<file path="src/rtl/fixdiv.sv">
// Sequential signed Q0.18 divider: restoring shift-subtract on magnitudes, one quotient
// bit per cycle plus a round bit, then clamp/round and hold the result until accepted.
module fixdiv #(
    parameter int WIDTH = 19,
    parameter int FRAC  = WIDTH - 1
) (
    input  logic             clk,
    input  logic             reset,
    input  logic             in_valid,
    output logic             in_ready,
    input  logic [WIDTH-1:0] a,
    input  logic [WIDTH-1:0] b,
    output logic             out_valid,
    input  logic             out_ready,
    output logic [WIDTH-1:0] result,
    output logic             out_ovf,
    output logic             out_dz,
    output logic [1:0]       fsm_state
);

    // Handshake: a transfer happens on a rising edge where valid and ready are both high;
    // a/b are only sampled on the in_valid&&in_ready edge, and result/out_ovf/out_dz stay
    // stable from out_valid rising until the out_valid&&out_ready edge.

    typedef enum logic [1:0] {
        IDLE   = 2'd0,
        CALC   = 2'd1,
        FINISH = 2'd2,
        DONE   = 2'd3
    } state_t;

    localparam int CW = $clog2(FRAC + 1);
    localparam logic [CW-1:0]    LAST    = CW'(FRAC);
    localparam logic [WIDTH-1:0] MAX_POS = {1'b0, {(WIDTH-1){1'b1}}};
    localparam logic [WIDTH-1:0] MIN_NEG = {1'b1, {(WIDTH-1){1'b0}}};
    localparam logic [WIDTH-1:0] ONE_MAG = MIN_NEG;

    state_t state;
    state_t state_next;

    logic             accept;
    logic [WIDTH-1:0] a_mag;
    logic [WIDTH-1:0] b_mag;

    logic             sign_r;
    logic             a_neg_r;
    logic             b_zero_r;
    logic             big_r;
    logic [WIDTH-1:0] bmag_r;
    logic [WIDTH:0]   rem_r;
    logic [FRAC:0]    quo_r;
    logic [CW-1:0]    cnt_r;

    logic [WIDTH:0]   rem_sh;
    logic [WIDTH:0]   rem_sub;
    logic             fits;

    logic [WIDTH-1:0] mag;
    logic [WIDTH-1:0] res_next;
    logic             ovf_next;
    logic             dz_next;

    assign accept = in_valid && in_ready;

    // Unsigned W-bit magnitudes: -1.0 becomes exactly 2^FRAC, no asymmetric corner.
    assign a_mag = a[WIDTH-1] ? -a : a;
    assign b_mag = b[WIDTH-1] ? -b : b;

    assign rem_sh  = {rem_r[WIDTH-1:0], 1'b0};
    assign fits    = rem_sh >= {1'b0, bmag_r};
    assign rem_sub = rem_sh - {1'b0, bmag_r};

    // Round half up: drop the extra quotient bit and add it back as the round increment.
    assign mag = {1'b0, quo_r[FRAC:1]} + {{FRAC{1'b0}}, quo_r[0]};

    // State register
    always_ff @(posedge clk) begin
        if (reset) begin
            state <= IDLE;
        end else begin
            state <= state_next;
        end
    end

    // Next-state logic
    always_comb begin
        state_next = state;
        case (state)
            IDLE:    if (accept) state_next = CALC;
            CALC:    if (cnt_r == LAST) state_next = FINISH;
            FINISH:  state_next = DONE;
            DONE:    if (out_ready) state_next = IDLE;
            default: state_next = IDLE;
        endcase
    end

    // FSM outputs
    always_comb begin
        in_ready  = (state == IDLE);
        out_valid = (state == DONE);
        fsm_state = state;
    end

    // Clamp priority: divide-by-zero, then |a|>=|b|, then a rounded-up full-scale magnitude.
    always_comb begin
        res_next = sign_r ? -mag : mag;
        ovf_next = 1'b0;
        dz_next  = 1'b0;
        if (b_zero_r) begin
            dz_next  = 1'b1;
            ovf_next = 1'b1;
            res_next = a_neg_r ? MIN_NEG : MAX_POS;
        end else if (big_r) begin
            ovf_next = 1'b1;
            res_next = sign_r ? MIN_NEG : MAX_POS;
        end else if (mag == ONE_MAG) begin
            if (sign_r) begin
                res_next = MIN_NEG;
            end else begin
                ovf_next = 1'b1;
                res_next = MAX_POS;
            end
        end
    end

    // Datapath and registered outputs
    always_ff @(posedge clk) begin
        if (reset) begin
            sign_r   <= 1'b0;
            a_neg_r  <= 1'b0;
            b_zero_r <= 1'b0;
            big_r    <= 1'b0;
            bmag_r   <= '0;
            rem_r    <= '0;
            quo_r    <= '0;
            cnt_r    <= '0;
            result   <= '0;
            out_ovf  <= 1'b0;
            out_dz   <= 1'b0;
        end else begin
            case (state)
                IDLE: begin
                    if (accept) begin
                        sign_r   <= a[WIDTH-1] ^ b[WIDTH-1];
                        a_neg_r  <= a[WIDTH-1];
                        b_zero_r <= (b == '0);
                        big_r    <= (a_mag >= b_mag);
                        bmag_r   <= b_mag;
                        rem_r    <= {1'b0, a_mag};
                        quo_r    <= '0;
                        cnt_r    <= '0;
                        out_ovf  <= 1'b0;
                        out_dz   <= 1'b0;
                    end
                end
                CALC: begin
                    rem_r <= fits ? rem_sub : rem_sh;
                    quo_r <= {quo_r[FRAC-1:0], fits};
                    cnt_r <= cnt_r + CW'(1);
                end
                FINISH: begin
                    result  <= res_next;
                    out_ovf <= ovf_next;
                    out_dz  <= dz_next;
                end
                default: ;
            endcase
        end
    end

endmodule
</file>
<file path="config.mk">
export PLATFORM = asap7
export DESIGN_NAME = fixdiv
export DESIGN_NICKNAME = d
export VERILOG_FILES = /design/src/rtl/fixdiv.sv
export SDC_FILE = /design/constraint.sdc
export NUM_CORES = 1
export LEC_CHECK = 0
export BUFFER_PORTS_ARGS = -buffer_cell BUFx3_ASAP7_75t_R
export CORE_ASPECT_RATIO = 0.8
export CORE_UTILIZATION = 50
export CORNER = BC
export CTS_CLUSTER_SIZE = 40
export DETAILED_ROUTE_END_ITERATION = 6
export PLACE_DENSITY = 0.72
export SKIP_CTS_REPAIR_TIMING = 1
export SYNTH_ARGS = -nofsm -noshare
export SYNTH_HDL_FRONTEND = slang
export SYNTH_SLANG_ARGS = --single-unit
</file>
<file path="constraint.sdc">
# times in ps, capacitances in fF
create_clock -name clk -period 490 [get_ports clk]
set_input_delay 49 -clock clk [delete_from_list [all_inputs] [get_ports clk]]
set_output_delay 49 -clock clk [all_outputs]
set_load 5 [all_outputs]
</file>
==> metrics.yaml, run 1 <==
clocking:
  clk_latency_ps: 49
  cts_max_level: 3
  clkTransAtPathRegs_ps: 21
  clockBufferDepth: 2
  cts_tree: "done"
  cts_made_buffers: 9
  numClockSinks: 89
  root_buffer: "BUFx4"
synthesis:
  synthArstFlopShare_pct: 0
  synth.distinct_cells: 43
  ys_ff_latch: 89
  synth_ff_type: "DFFHQNx1"
  synth_area_per_cell_sq_um: 0.125
  yosysWarnings: 1
  syn_inst: 828
  seq_area_frac_synth_pct: 25.1
  netlist_area_sq_um: 104
  syn_nets: 872
critical_path:
  reg2reg_from: "quo_r[1]"
  arrival_ps: 422
  r2r_cells: 10
  worst-r2r-setup-slack_ps: 113
  timing.rr.end: "result[4]"
  crit_path_start_kind: "flip-flop"
  worstPathRequired_ps: 535
  cp-end-kind: "flip-flop"
  crit_fanout: 14
  critical_path_class: "flip-flop to flip-flop"
placed_design:
  pre_cts_slack_ps: 112
  place_area_sq_um: 108
  globalplace.congestion: 0.558
  port_buffers: 66
  hpwl_mm: 1.41
route:
  firstDrtPassIters: 4
  wl_m4_um: 144
  route.m3.wl_um: 878
  viasPerCell: 7.71
  drc: 0
  wirelength_mm: 1.95
  wirelength_m2_um: 887
  drtIter0Drc: 153
  vias: 7310
  drtAntennaViolNets: 0
  routedWlPerCell_um: 2.06
run_status:
  status: "finished, final reports clean"
grt:
  grt_pass1_wl_mm: 3.14
  grt_pass1_vias: 6504
  grt_usage_pct: 8.85
  grt_use_m2_pct: 23.1
  busiest_layer: "M2"
  grt_max_degree: 45
  grt.overflow.total: 0
  m4_usage_pct: 2.18
  grt_use_m3_pct: 16.1
timing:
  worstMarginPinSlew_ps: 265
  slew_headroom_pct: 17.2
  finalSetupViolCount: 0
  slew_violations: 0
  timing.fmax_mhz: 2650
  fin_tns_setup_ps: 0
  hold_viol: 0
  period_share_pct: 77.0
  fin_ws_ps: 113
  rsz0062_at_grt: "false"
  clock_skew_ps: 3.33
  min_period_ps: 377
worst_hold_path:
  hp-class: "input port to flip-flop"
  holdPathStages: 3
  min_from: "out_ready"
  min_to: "fsm_state[1]"
final_layout:
  drive_above_1_share_pct: 45.4
  final_area_sq_um: 110
  fin_util_pct: 54.0
  mostFrequentLayoutCells: "XNOR2x2 (89), DFFHQNx1 (89), INVx1 (80), BUFx3 (68), AO21x1 (59)"
  antenna_cells: 0
  fin_nets: 893
  syn_to_final_growth_pct: 6.06
floorplan:
  rows: 47
  ioPinCount: 67
  initial_core_util_pct: 50.9
  die_area_sq_um: 269
  fp.coreArea_sq_um: 204
  die_x_um: 18.1
  die_y_um: 14.9
power:
  power_density_nw_per_um2: 11300
  ir_drop_v: 0.00305
  total_power_mw: 1.25
  power_leakage_nw: 74.4
flow_run:
  maxCapViolCount: 0
## power breakdown
part,internal (mW),total (mW),switching (mW)
logic,0.361,0.655,0.294
registers,0.326,0.376,0.0494
clock network,0.117,0.215,0.0984
## logic make-up (layout without fill, tap and decap cells)
kind of cell               after synthesis  in the layout  share of synthesized area [%]
AOI/OAI and AO/OA                      240            240                           27.1
and+or+nand+nor                        220            220                           19.4
buffers and inverters                  145            171                           8.31
xor gates and xnor gates               106            106                           16.4
DFF                                     89             89                           25.1
adders and majority gates               28             28                           3.69
## flip-flops by register name (all words and copies together) (netlist names)
signal / count
a_neg_r: 1
b_zero_r: 1
big_r: 1
bmag_r: 19
cnt_r: 5
fsm_state: 2
out_dz: 1
out_ovf: 1
quo_r: 19
rem_r: 19
result: 19
sign_r: 1
## critical path, stage by stage (launching register included)
cell and delay (ps):
DFFHQNx1 61, OR5x1 49, OR5x1 57, OR4x2 46, OR3x2 32, OR3x1 29
OR3x1 24, AND2x4 20, AO21x1 19, AO221x1 23, INVx2 6
## area by class of cell
class | count | area [sq um]
Multi-Input combinational cell | 594 | 69.0
Clock inverter | 2 | 0.146
Inverter | 87 | 3.91
Clock buffer | 14 | 2.13
Fill cell | 1114 | 93.7
Tap cell | 94 | 2.74
Sequential cell | 89 | 26.0
Timing Repair Buffer | 68 | 5.95
## worst max path at each step
stage | endpoint | startpoint | slack (ps) | cells past startpoint
after floorplan | result[4] | quo_r[3] | 134 | 13
after global placement | result[4] | quo_r[1] | 115 | 10
after detailed placement | result[4] | quo_r[1] | 112 | 10
after CTS | result[11] | quo_r[1] | 116 | 10
after global routing | result[10] | quo_r[1] | 104 | 10
final | result[4] | quo_r[1] | 113 | 10
## metrics by stage
step	cells	hold slack [ps]
2_1_floorplan	828	40.6
3_5_place_dp	932	42.7
5_1_grt	948	12.7
4_1_cts	948	13.3
3_3_place_gp	932	42.8
6_report	948	15.1
## metal layers
layer	vias up	part of all wire [%]
M6	0	0
M2	4039	45
M7	-	0
M3	338	45
M4	47	7.4
M5	0	2.2
M1	2886	-
## synth_stat cells (2+ instances only)
library cell   n  area, sq um
AND2x2        56         4.90
AND3x1        17         1.49
AND4x1         5        0.510
AND5x1         2        0.233
AO21x1        59         5.16
AO221x1       23         3.35
AO22x1         4        0.525
AO32x1         2        0.233
AOI211x1       3        0.525
AOI21x1       23         2.68
AOI221x1       4        0.816
AOI22x1        3        0.437
BUFx2         52         3.79
BUFx6f         3        0.437
DFFHQNx1      89         26.0
FAx1           2        0.408
INVx1         80         3.50
INVx2          7        0.408
MAJx2         26         3.41
NAND2x1       48         4.20
NAND3x1        2        0.321
NOR2x1        16         1.40
NOR3x1         2        0.321
OA211x2       39         4.55
OA21x2        37         3.78
OA22x2         5        0.729
OAI21x1       14         1.63
OAI22x1       22         3.21
OR2x2         22         1.92
OR3x1         36         3.15
OR4x1          2        0.204
OR5x1          8        0.933
XNOR2x2       89         14.3
XOR2x2        17         2.73
(Power assumes the default switching activity.)
==> inputs of run 2 (changes only) <==
--- a/config.mk
+++ b/config.mk
@@ -11,7 +11,7 @@
 export CORNER = BC
 export CTS_CLUSTER_SIZE = 40
 export DETAILED_ROUTE_END_ITERATION = 6
-export PLACE_DENSITY = 0.72
+export PLACE_DENSITY = 0.75
 export SKIP_CTS_REPAIR_TIMING = 1
 export SYNTH_ARGS = -nofsm -noshare
 export SYNTH_HDL_FRONTEND = slang
==> constraint.sdc (replaced) <==
# times in ps, capacitances in fF
create_clock -name clk -period 330 [get_ports clk]
set_input_delay 33 -clock clk [delete_from_list [all_inputs] [get_ports clk]]
set_output_delay 33 -clock clk [all_outputs]
set_load 5 [all_outputs]
==> metrics.yaml, run 2 (same netlist as run 1, synthesis figures left out) <==
timing:
  timing.fmax_mhz: 3170  # +19%
  finalSetupViolCount: 0  # unchanged
  clock_skew_ps: 4.10  # +0.763 ps
  worstMarginPinSlew_ps: 111  # -154 ps
  whs_ps: 5.25  # -9.88 ps
  slew_headroom_pct: 65.3  # +48 points
  rsz0062_at_grt: "false"
  min_period_ps: 316  # -61.5 ps
  period_share_pct: 95.7  # +19 points
  fin_ws_ps: 14.2  # -98.5 ps
  hold_viol: 0  # unchanged
  slew_violations: 0  # unchanged
grt:
  m4_usage_pct: 2.42  # +0.23 points
  grt_use_m2_pct: 23.9  # +0.84 points
  grt_pass1_wl_mm: 3.28  # +4.3%
  grt_max_degree: 36  # -20%
  grt_usage_pct: 9.27  # +0.42 points
  grt_pass1_vias: 6643  # +2.1%
  grt.overflow.total: 0  # unchanged
  busiest_layer: "M2"
  grt_use_m3_pct: 17.1  # +0.98 points
placed_design:
  globalplace.congestion: 0.572  # +2.6%
  dp.cells: 960  # +3.0%
  hpwl_mm: 1.53  # +8.5%
  pre_cts_slack_ps: 18.4  # -93.8 ps
  port_buffers: 66  # unchanged
floorplan:
  die_y_um: 14.9  # unchanged
  die_area_sq_um: 269  # unchanged
  die_x_um: 18.1  # unchanged
  fp.coreArea_sq_um: 204  # unchanged
  ioPinCount: 67  # unchanged
  initial_core_util_pct: 50.9  # unchanged
  rows: 47  # unchanged
route:
  firstDrtPassIters: 4  # unchanged
  drtIter0Drc: 123  # -20%
  routedWlPerCell_um: 2.09  # +1.3%
  wirelength_mm: 2.04  # +4.4%
  drc: 0  # unchanged
  drtAntennaViolNets: 0  # unchanged
  viasPerCell: 7.55  # -2.1%
  vias: 7372  # +0.85%
clocking:
  cts_tree: "done"
  cts_made_buffers: 9  # unchanged
  clkTransAtPathRegs_ps: 22  # about the same
  clockBufferDepth: 2  # unchanged
  numClockSinks: 89  # unchanged
  root_buffer: "BUFx4"
  cts_max_level: 3  # unchanged
  clk_latency_ps: 51  # +2 ps
power:
  power_leakage_nw: 77.5  # +4.1%
  power_density_nw_per_um2: 16200  # +43%
  ir_drop_v: 0.00465  # +52%
final_layout:
  mostFrequentLayoutCell: "BUFx3"
  mostFrequentLayoutCells: "BUFx3 (96), XNOR2x2 (89), DFFHQNx1 (89), INVx1 (80), AO21x1 (59)"
  drive_above_1_share_pct: 47.2  # +1.8 points
  n_fill_cell: 1106  # -0.72%
  fin_nets: 922  # +3.2%
  final_cell_count_no_fill: 977  # +3.1%
  antenna_cells: 0  # unchanged
  syn_to_final_growth_pct: 8.05
run_status:
  status: "finished, final reports clean"
critical_path:
  cp-end-kind: "flip-flop"
  critical_path_class: "flip-flop to flip-flop"
  crit_path_start_kind: "flip-flop"
  crit_fanout: 14  # unchanged
  worstPathRequired_ps: 368  # -166 ps
  arrival_ps: 354  # -68 ps
worst_hold_path:
  hp-class: "input port to flip-flop"
flow_run:
  maxCapViolCount: 0  # unchanged
run 2: changes by cell type in the layout (fill, tap and decap cells not counted):
cell,previous run,this run
BUFx3,68,96
BUFx12,3,2
BUFx2,1,2
BUFx24,1,0
BUFx4f,0,1
INVx5,0,1
run 2: layout make-up:
| cell class | count | area (sq um) | area share (%) |
|---|---|---|---|
| clock inverters | 3 | 0.248 | 0.222 |
| inverters | 87 | 3.91 | 3.49 |
| well taps | 94 | 2.74 | 2.45 |
| repair buffers | 97 | 8.47 | 7.57 |
| flip-flops and latches | 89 | 26.0 | 23.2 |
| multi-input cells | 594 | 69.0 | 61.7 |
| clock buffers | 13 | 1.57 | 1.41 |
run 2: worst max-delay path: stages (launching register included):
cell	delay (ps)
DFFHQNx1	45
INVx1	14
FAx1	23
MAJx2	26
MAJx2	23
OA211x2	29
OAI21x1	20
OAI21x1	14
MAJx2	37
BUFx3	24
AO21x1	16
XNOR2x2	20
AOI21x1	9
run 2: final timing paths:
| path | start | to | slack (ps) | cells after the start |
|---|---|---|---|---|
| hold / removal | a[0] | rem_r[0] | 5 | 3 |
| hold reg to reg | result[15] | result[15] | 44 | 1 |
| setup reg to reg | rem_r[0] | rem_r[16] | 14 | 12 |
| setup / recovery | rem_r[0] | rem_r[16] | 14 | 12 |
run 2: per-layer routing:
| layer | vias to the layer above | routed length (um) |
|---|---|---|
| M6 | 0 | 0 |
| M7 | - | 0 |
| M1 | 2944 | - |
| M4 | 48 | 181 |
| M2 | 4022 | 883 |
| M5 | 0 | 41 |
| M3 | 358 | 933 |
run 2: power by group:
part	internal [mW]	switching (mW)
sequential	0.484	0.0602
combinational	0.544	0.455
clock	0.123	0.149
total	1.15	0.664
run 2: through the flow:
| stage | util, % | power (mW) | TNS, ps | instance area [sq um] |
|---|---|---|---|---|
| final | 55.0 | 1.82 | 0 | 112 |
| after global routing | 55.0 | 1.87 | 0 | 112 |
| after CTS | 54.9 | 1.81 | 0 | 112 |
| after detailed placement | 54.0 | 1.55 | 0 | 110 |
| after global placement | 54.0 | 1.55 | 0 | 110 |
| after floorplan | - | 1.45 | -182 | 104 |
==> inputs of run 3 (changes only) <==
--- a/config.mk
+++ b/config.mk
@@ -6,13 +6,14 @@
 export NUM_CORES = 1
 export LEC_CHECK = 0
 export BUFFER_PORTS_ARGS = -buffer_cell BUFx3_ASAP7_75t_R
-export CORE_ASPECT_RATIO = 0.8
+export CORE_ASPECT_RATIO = 0.9
 export CORE_UTILIZATION = 50
 export CORNER = BC
 export CTS_CLUSTER_SIZE = 40
 export DETAILED_ROUTE_END_ITERATION = 6
 export PLACE_DENSITY = 0.75
 export SKIP_CTS_REPAIR_TIMING = 1
+export SLEW_MARGIN = 10
 export SYNTH_ARGS = -nofsm -noshare
 export SYNTH_HDL_FRONTEND = slang
 export SYNTH_SLANG_ARGS = --single-unit
==> metrics.yaml, run 3 (same netlist as run 1, synthesis figures left out) <==
run_status:
  status: "finished, final reports clean"
worst_hold_path:
  holdPathStages: 2  # -1
  min_from: "b[0]"
  min_to: "bmag_r[0]"
  hp-class: "input port to flip-flop"
placed_design:
  place_area_sq_um: 110  # about the same
  dp.cells: 963  # +0.31%
  port_buffers: 66  # unchanged
  globalplace.congestion: 0.567  # -0.93%
  hpwl_mm: 1.47  # -4.1%
timing:
  fin_tns_setup_ps: 0  # unchanged
  period_share_pct: 95.2  # -0.54 points
  finalSetupViolCount: 0  # unchanged
  slew_violations: 0  # unchanged
  slew_headroom_pct: 49.7  # -16 points
  worstMarginPinSlew_ps: 161  # +49.9 ps
  clock_skew_ps: 4.10  # -0.000330 ps
  rsz0062_at_grt: "false"
  hold_viol: 0  # unchanged
  timing.fmax_mhz: 3180  # +0.56%
  min_period_ps: 314  # -1.77 ps
power:
  power_density_nw_per_um2: 17400  # +7.0%
  seq_power_share_pct: 27.7  # -2.3 points
  power_frac_comb_pct: 50.4  # -4.6 points
  p_int_mw: 1.30  # +13%
  power_switching_mw: 0.671  # +1.0%
  power_leakage_nw: 78.9  # +1.8%
  p_clk_share_pct: 21.9  # +6.9 points
  sw_frac_of_total_pct: 34.0  # -2.5 points
  ir_drop_v: 0.00537  # +16%
final_layout:
  mostFrequentLayoutCell: "BUFx3"
  syn_to_final_growth_pct: 9.62
  mostFrequentLayoutCells: "BUFx3 (93), XNOR2x2 (89), DFFHQNx1 (89), INVx1 (80), AO21x1 (59)"
  n_fill_cell: 1082  # -2.2%
  drive_above_1_share_pct: 47.0  # -0.18 points
  fin_util_pct: 55.6  # +0.63 points
  fin_nets: 919  # -0.33%
  antenna_cells: 0  # unchanged
  final_cell_count_no_fill: 980  # +0.31%
  final_area_sq_um: 114  # +1.4%
floorplan:
  die_y_um: 15.7  # +5.3%
  fp.coreArea_sq_um: 204  # +0.29%
  ioPinCount: 67  # unchanged
  initial_core_util_pct: 50.7  # -0.15 points
  die_area_sq_um: 269  # -0.10%
  rows: 50  # +6.4%
  die_x_um: 17.2  # -5.1%
clocking:
  clk_latency_ps: 50  # about the same
  clockBufferDepth: 2  # unchanged
  clkTransAtPathRegs_ps: 21  # about the same
  cts_tree: "done"
  root_buffer: "BUFx4"
  cts_made_buffers: 9  # unchanged
  cts_max_level: 3  # unchanged
  numClockSinks: 89  # unchanged
route:
  firstDrtPassIters: 4  # unchanged
  vias: 7218  # -2.1%
  drtAntennaViolNets: 0  # unchanged
  drc: 0  # unchanged
  viasPerCell: 7.37  # -2.4%
  drtIter0Drc: 190  # +54%
  wirelength_mm: 1.97  # -3.4%
  routedWlPerCell_um: 2.01  # -3.7%
critical_path:
  crit_chain: "INVx1 > FAx1 > MAJx2 > MAJx2 > OA211x2 > OAI21x1 > OAI21x1 > MAJx2 > BUFx3 > AO21x1 > XNOR2x2 > OAI22x1"
  crit_path_top_delay_cell: "DFFHQNx1"
  worstPathRequired_ps: 367  # about the same
  path_common_cell: "MAJx2"
  arrival_ps: 351  # -3 ps
  crit_path_start_kind: "flip-flop"
  critical_path.max_stage_delay_ps: 44  # about the same
  crit_fanout: 11  # -3
  cp-end-kind: "flip-flop"
  critical_path_class: "flip-flop to flip-flop"
  reg2reg_from: "rem_r[0]"
  worst-r2r-setup-slack_ps: 16  # +2 ps
  timing.rr.end: "rem_r[13]"
  r2r_cells: 12  # unchanged
grt:
  grt_max_degree: 45  # +25%
  grt_usage_pct: 8.97  # -0.30 points
  grt_pass1_wl_mm: 3.18  # -2.8%
  grt_pass1_vias: 6540  # -1.6%
  grt.overflow.total: 0  # unchanged
flow_run:
  maxCapViolCount: 0  # unchanged
## run 3: changes by cell type in the layout (fill, tap and decap cells not counted)
| cell | delta |
|---|---|
| BUFx12 | -2 |
| BUFx2 | -1 |
| BUFx24 | +5 |
| BUFx3 | -3 |
| BUFx4f | -1 |
| CKINVDCx5p33 | +1 |
| INVx3 | -2 |
## run 3: final cells by class
| class | instances | area, sq um | share of cell area [%] |
|---|---|---|---|
| Inverter | 87 | 3.91 | 3.44 |
| Clock inverter | 2 | 0.423 | 0.373 |
| Multi-Input combinational cell | 594 | 69.0 | 60.8 |
| Tap cell | 100 | 2.92 | 2.57 |
| Timing Repair Buffer | 94 | 8.21 | 7.23 |
| Sequential cell | 89 | 26.0 | 22.9 |
| Clock buffer | 14 | 3.11 | 2.74 |
## run 3: worst max-delay path, delay by kind of cell (launching register included)
kind	cells	cell delay, ps
buffers and inverters	2	38
DFF	1	44
xor gates and xnor gates	1	20
AOI/OAI and AO/OA	5	88
adders and majority gates	4	107
## run 3: how the worst max path moves through the flow
stage / cells after the start / to / from
after global routing: 12 / rem_r[13] / rem_r[0]
after global placement: 11 / big_r / a[3]
after CTS: 12 / rem_r[13] / rem_r[0]
after floorplan: 13 / result[4] / quo_r[0]
after detailed placement: 11 / big_r / a[3]
final: 12 / rem_r[13] / rem_r[0]
## run 3: power groups by stage
stage	combinational (mW)	clock [mW]	sequential (mW)
finish	0.993	0.432	0.546
global route	1.03	0.447	0.550
CTS	0.991	0.435	0.546
detailed placement	0.989	0	0.562
global placement	0.986	0	0.562
floorplan	0.901	0	0.545
## run 3: layer usage
metal	part of all wire, %	global-route usage [%]	up-vias	routed length, um
M1	-	-	2939	-
M2	43	22.9	3896	852
M3	46	16.9	336	909
M4	8.6	2.03	47	169
M5	2.0	1.82	0	39
M6	0	0	0	0
M7	0	0	-	0
## run 3: through the flow
step	total power, mW	setup WS, ps	hold WS (ps)
2_1_floorplan	1.45	-17.1	39.9
3_3_place_gp	1.55	20.1	42.9
3_5_place_dp	1.55	17.3	43.1
4_1_cts	1.97	16.1	-4.20
5_1_grt	2.03	7.32	3.28
6_report	1.97	15.9	5.52
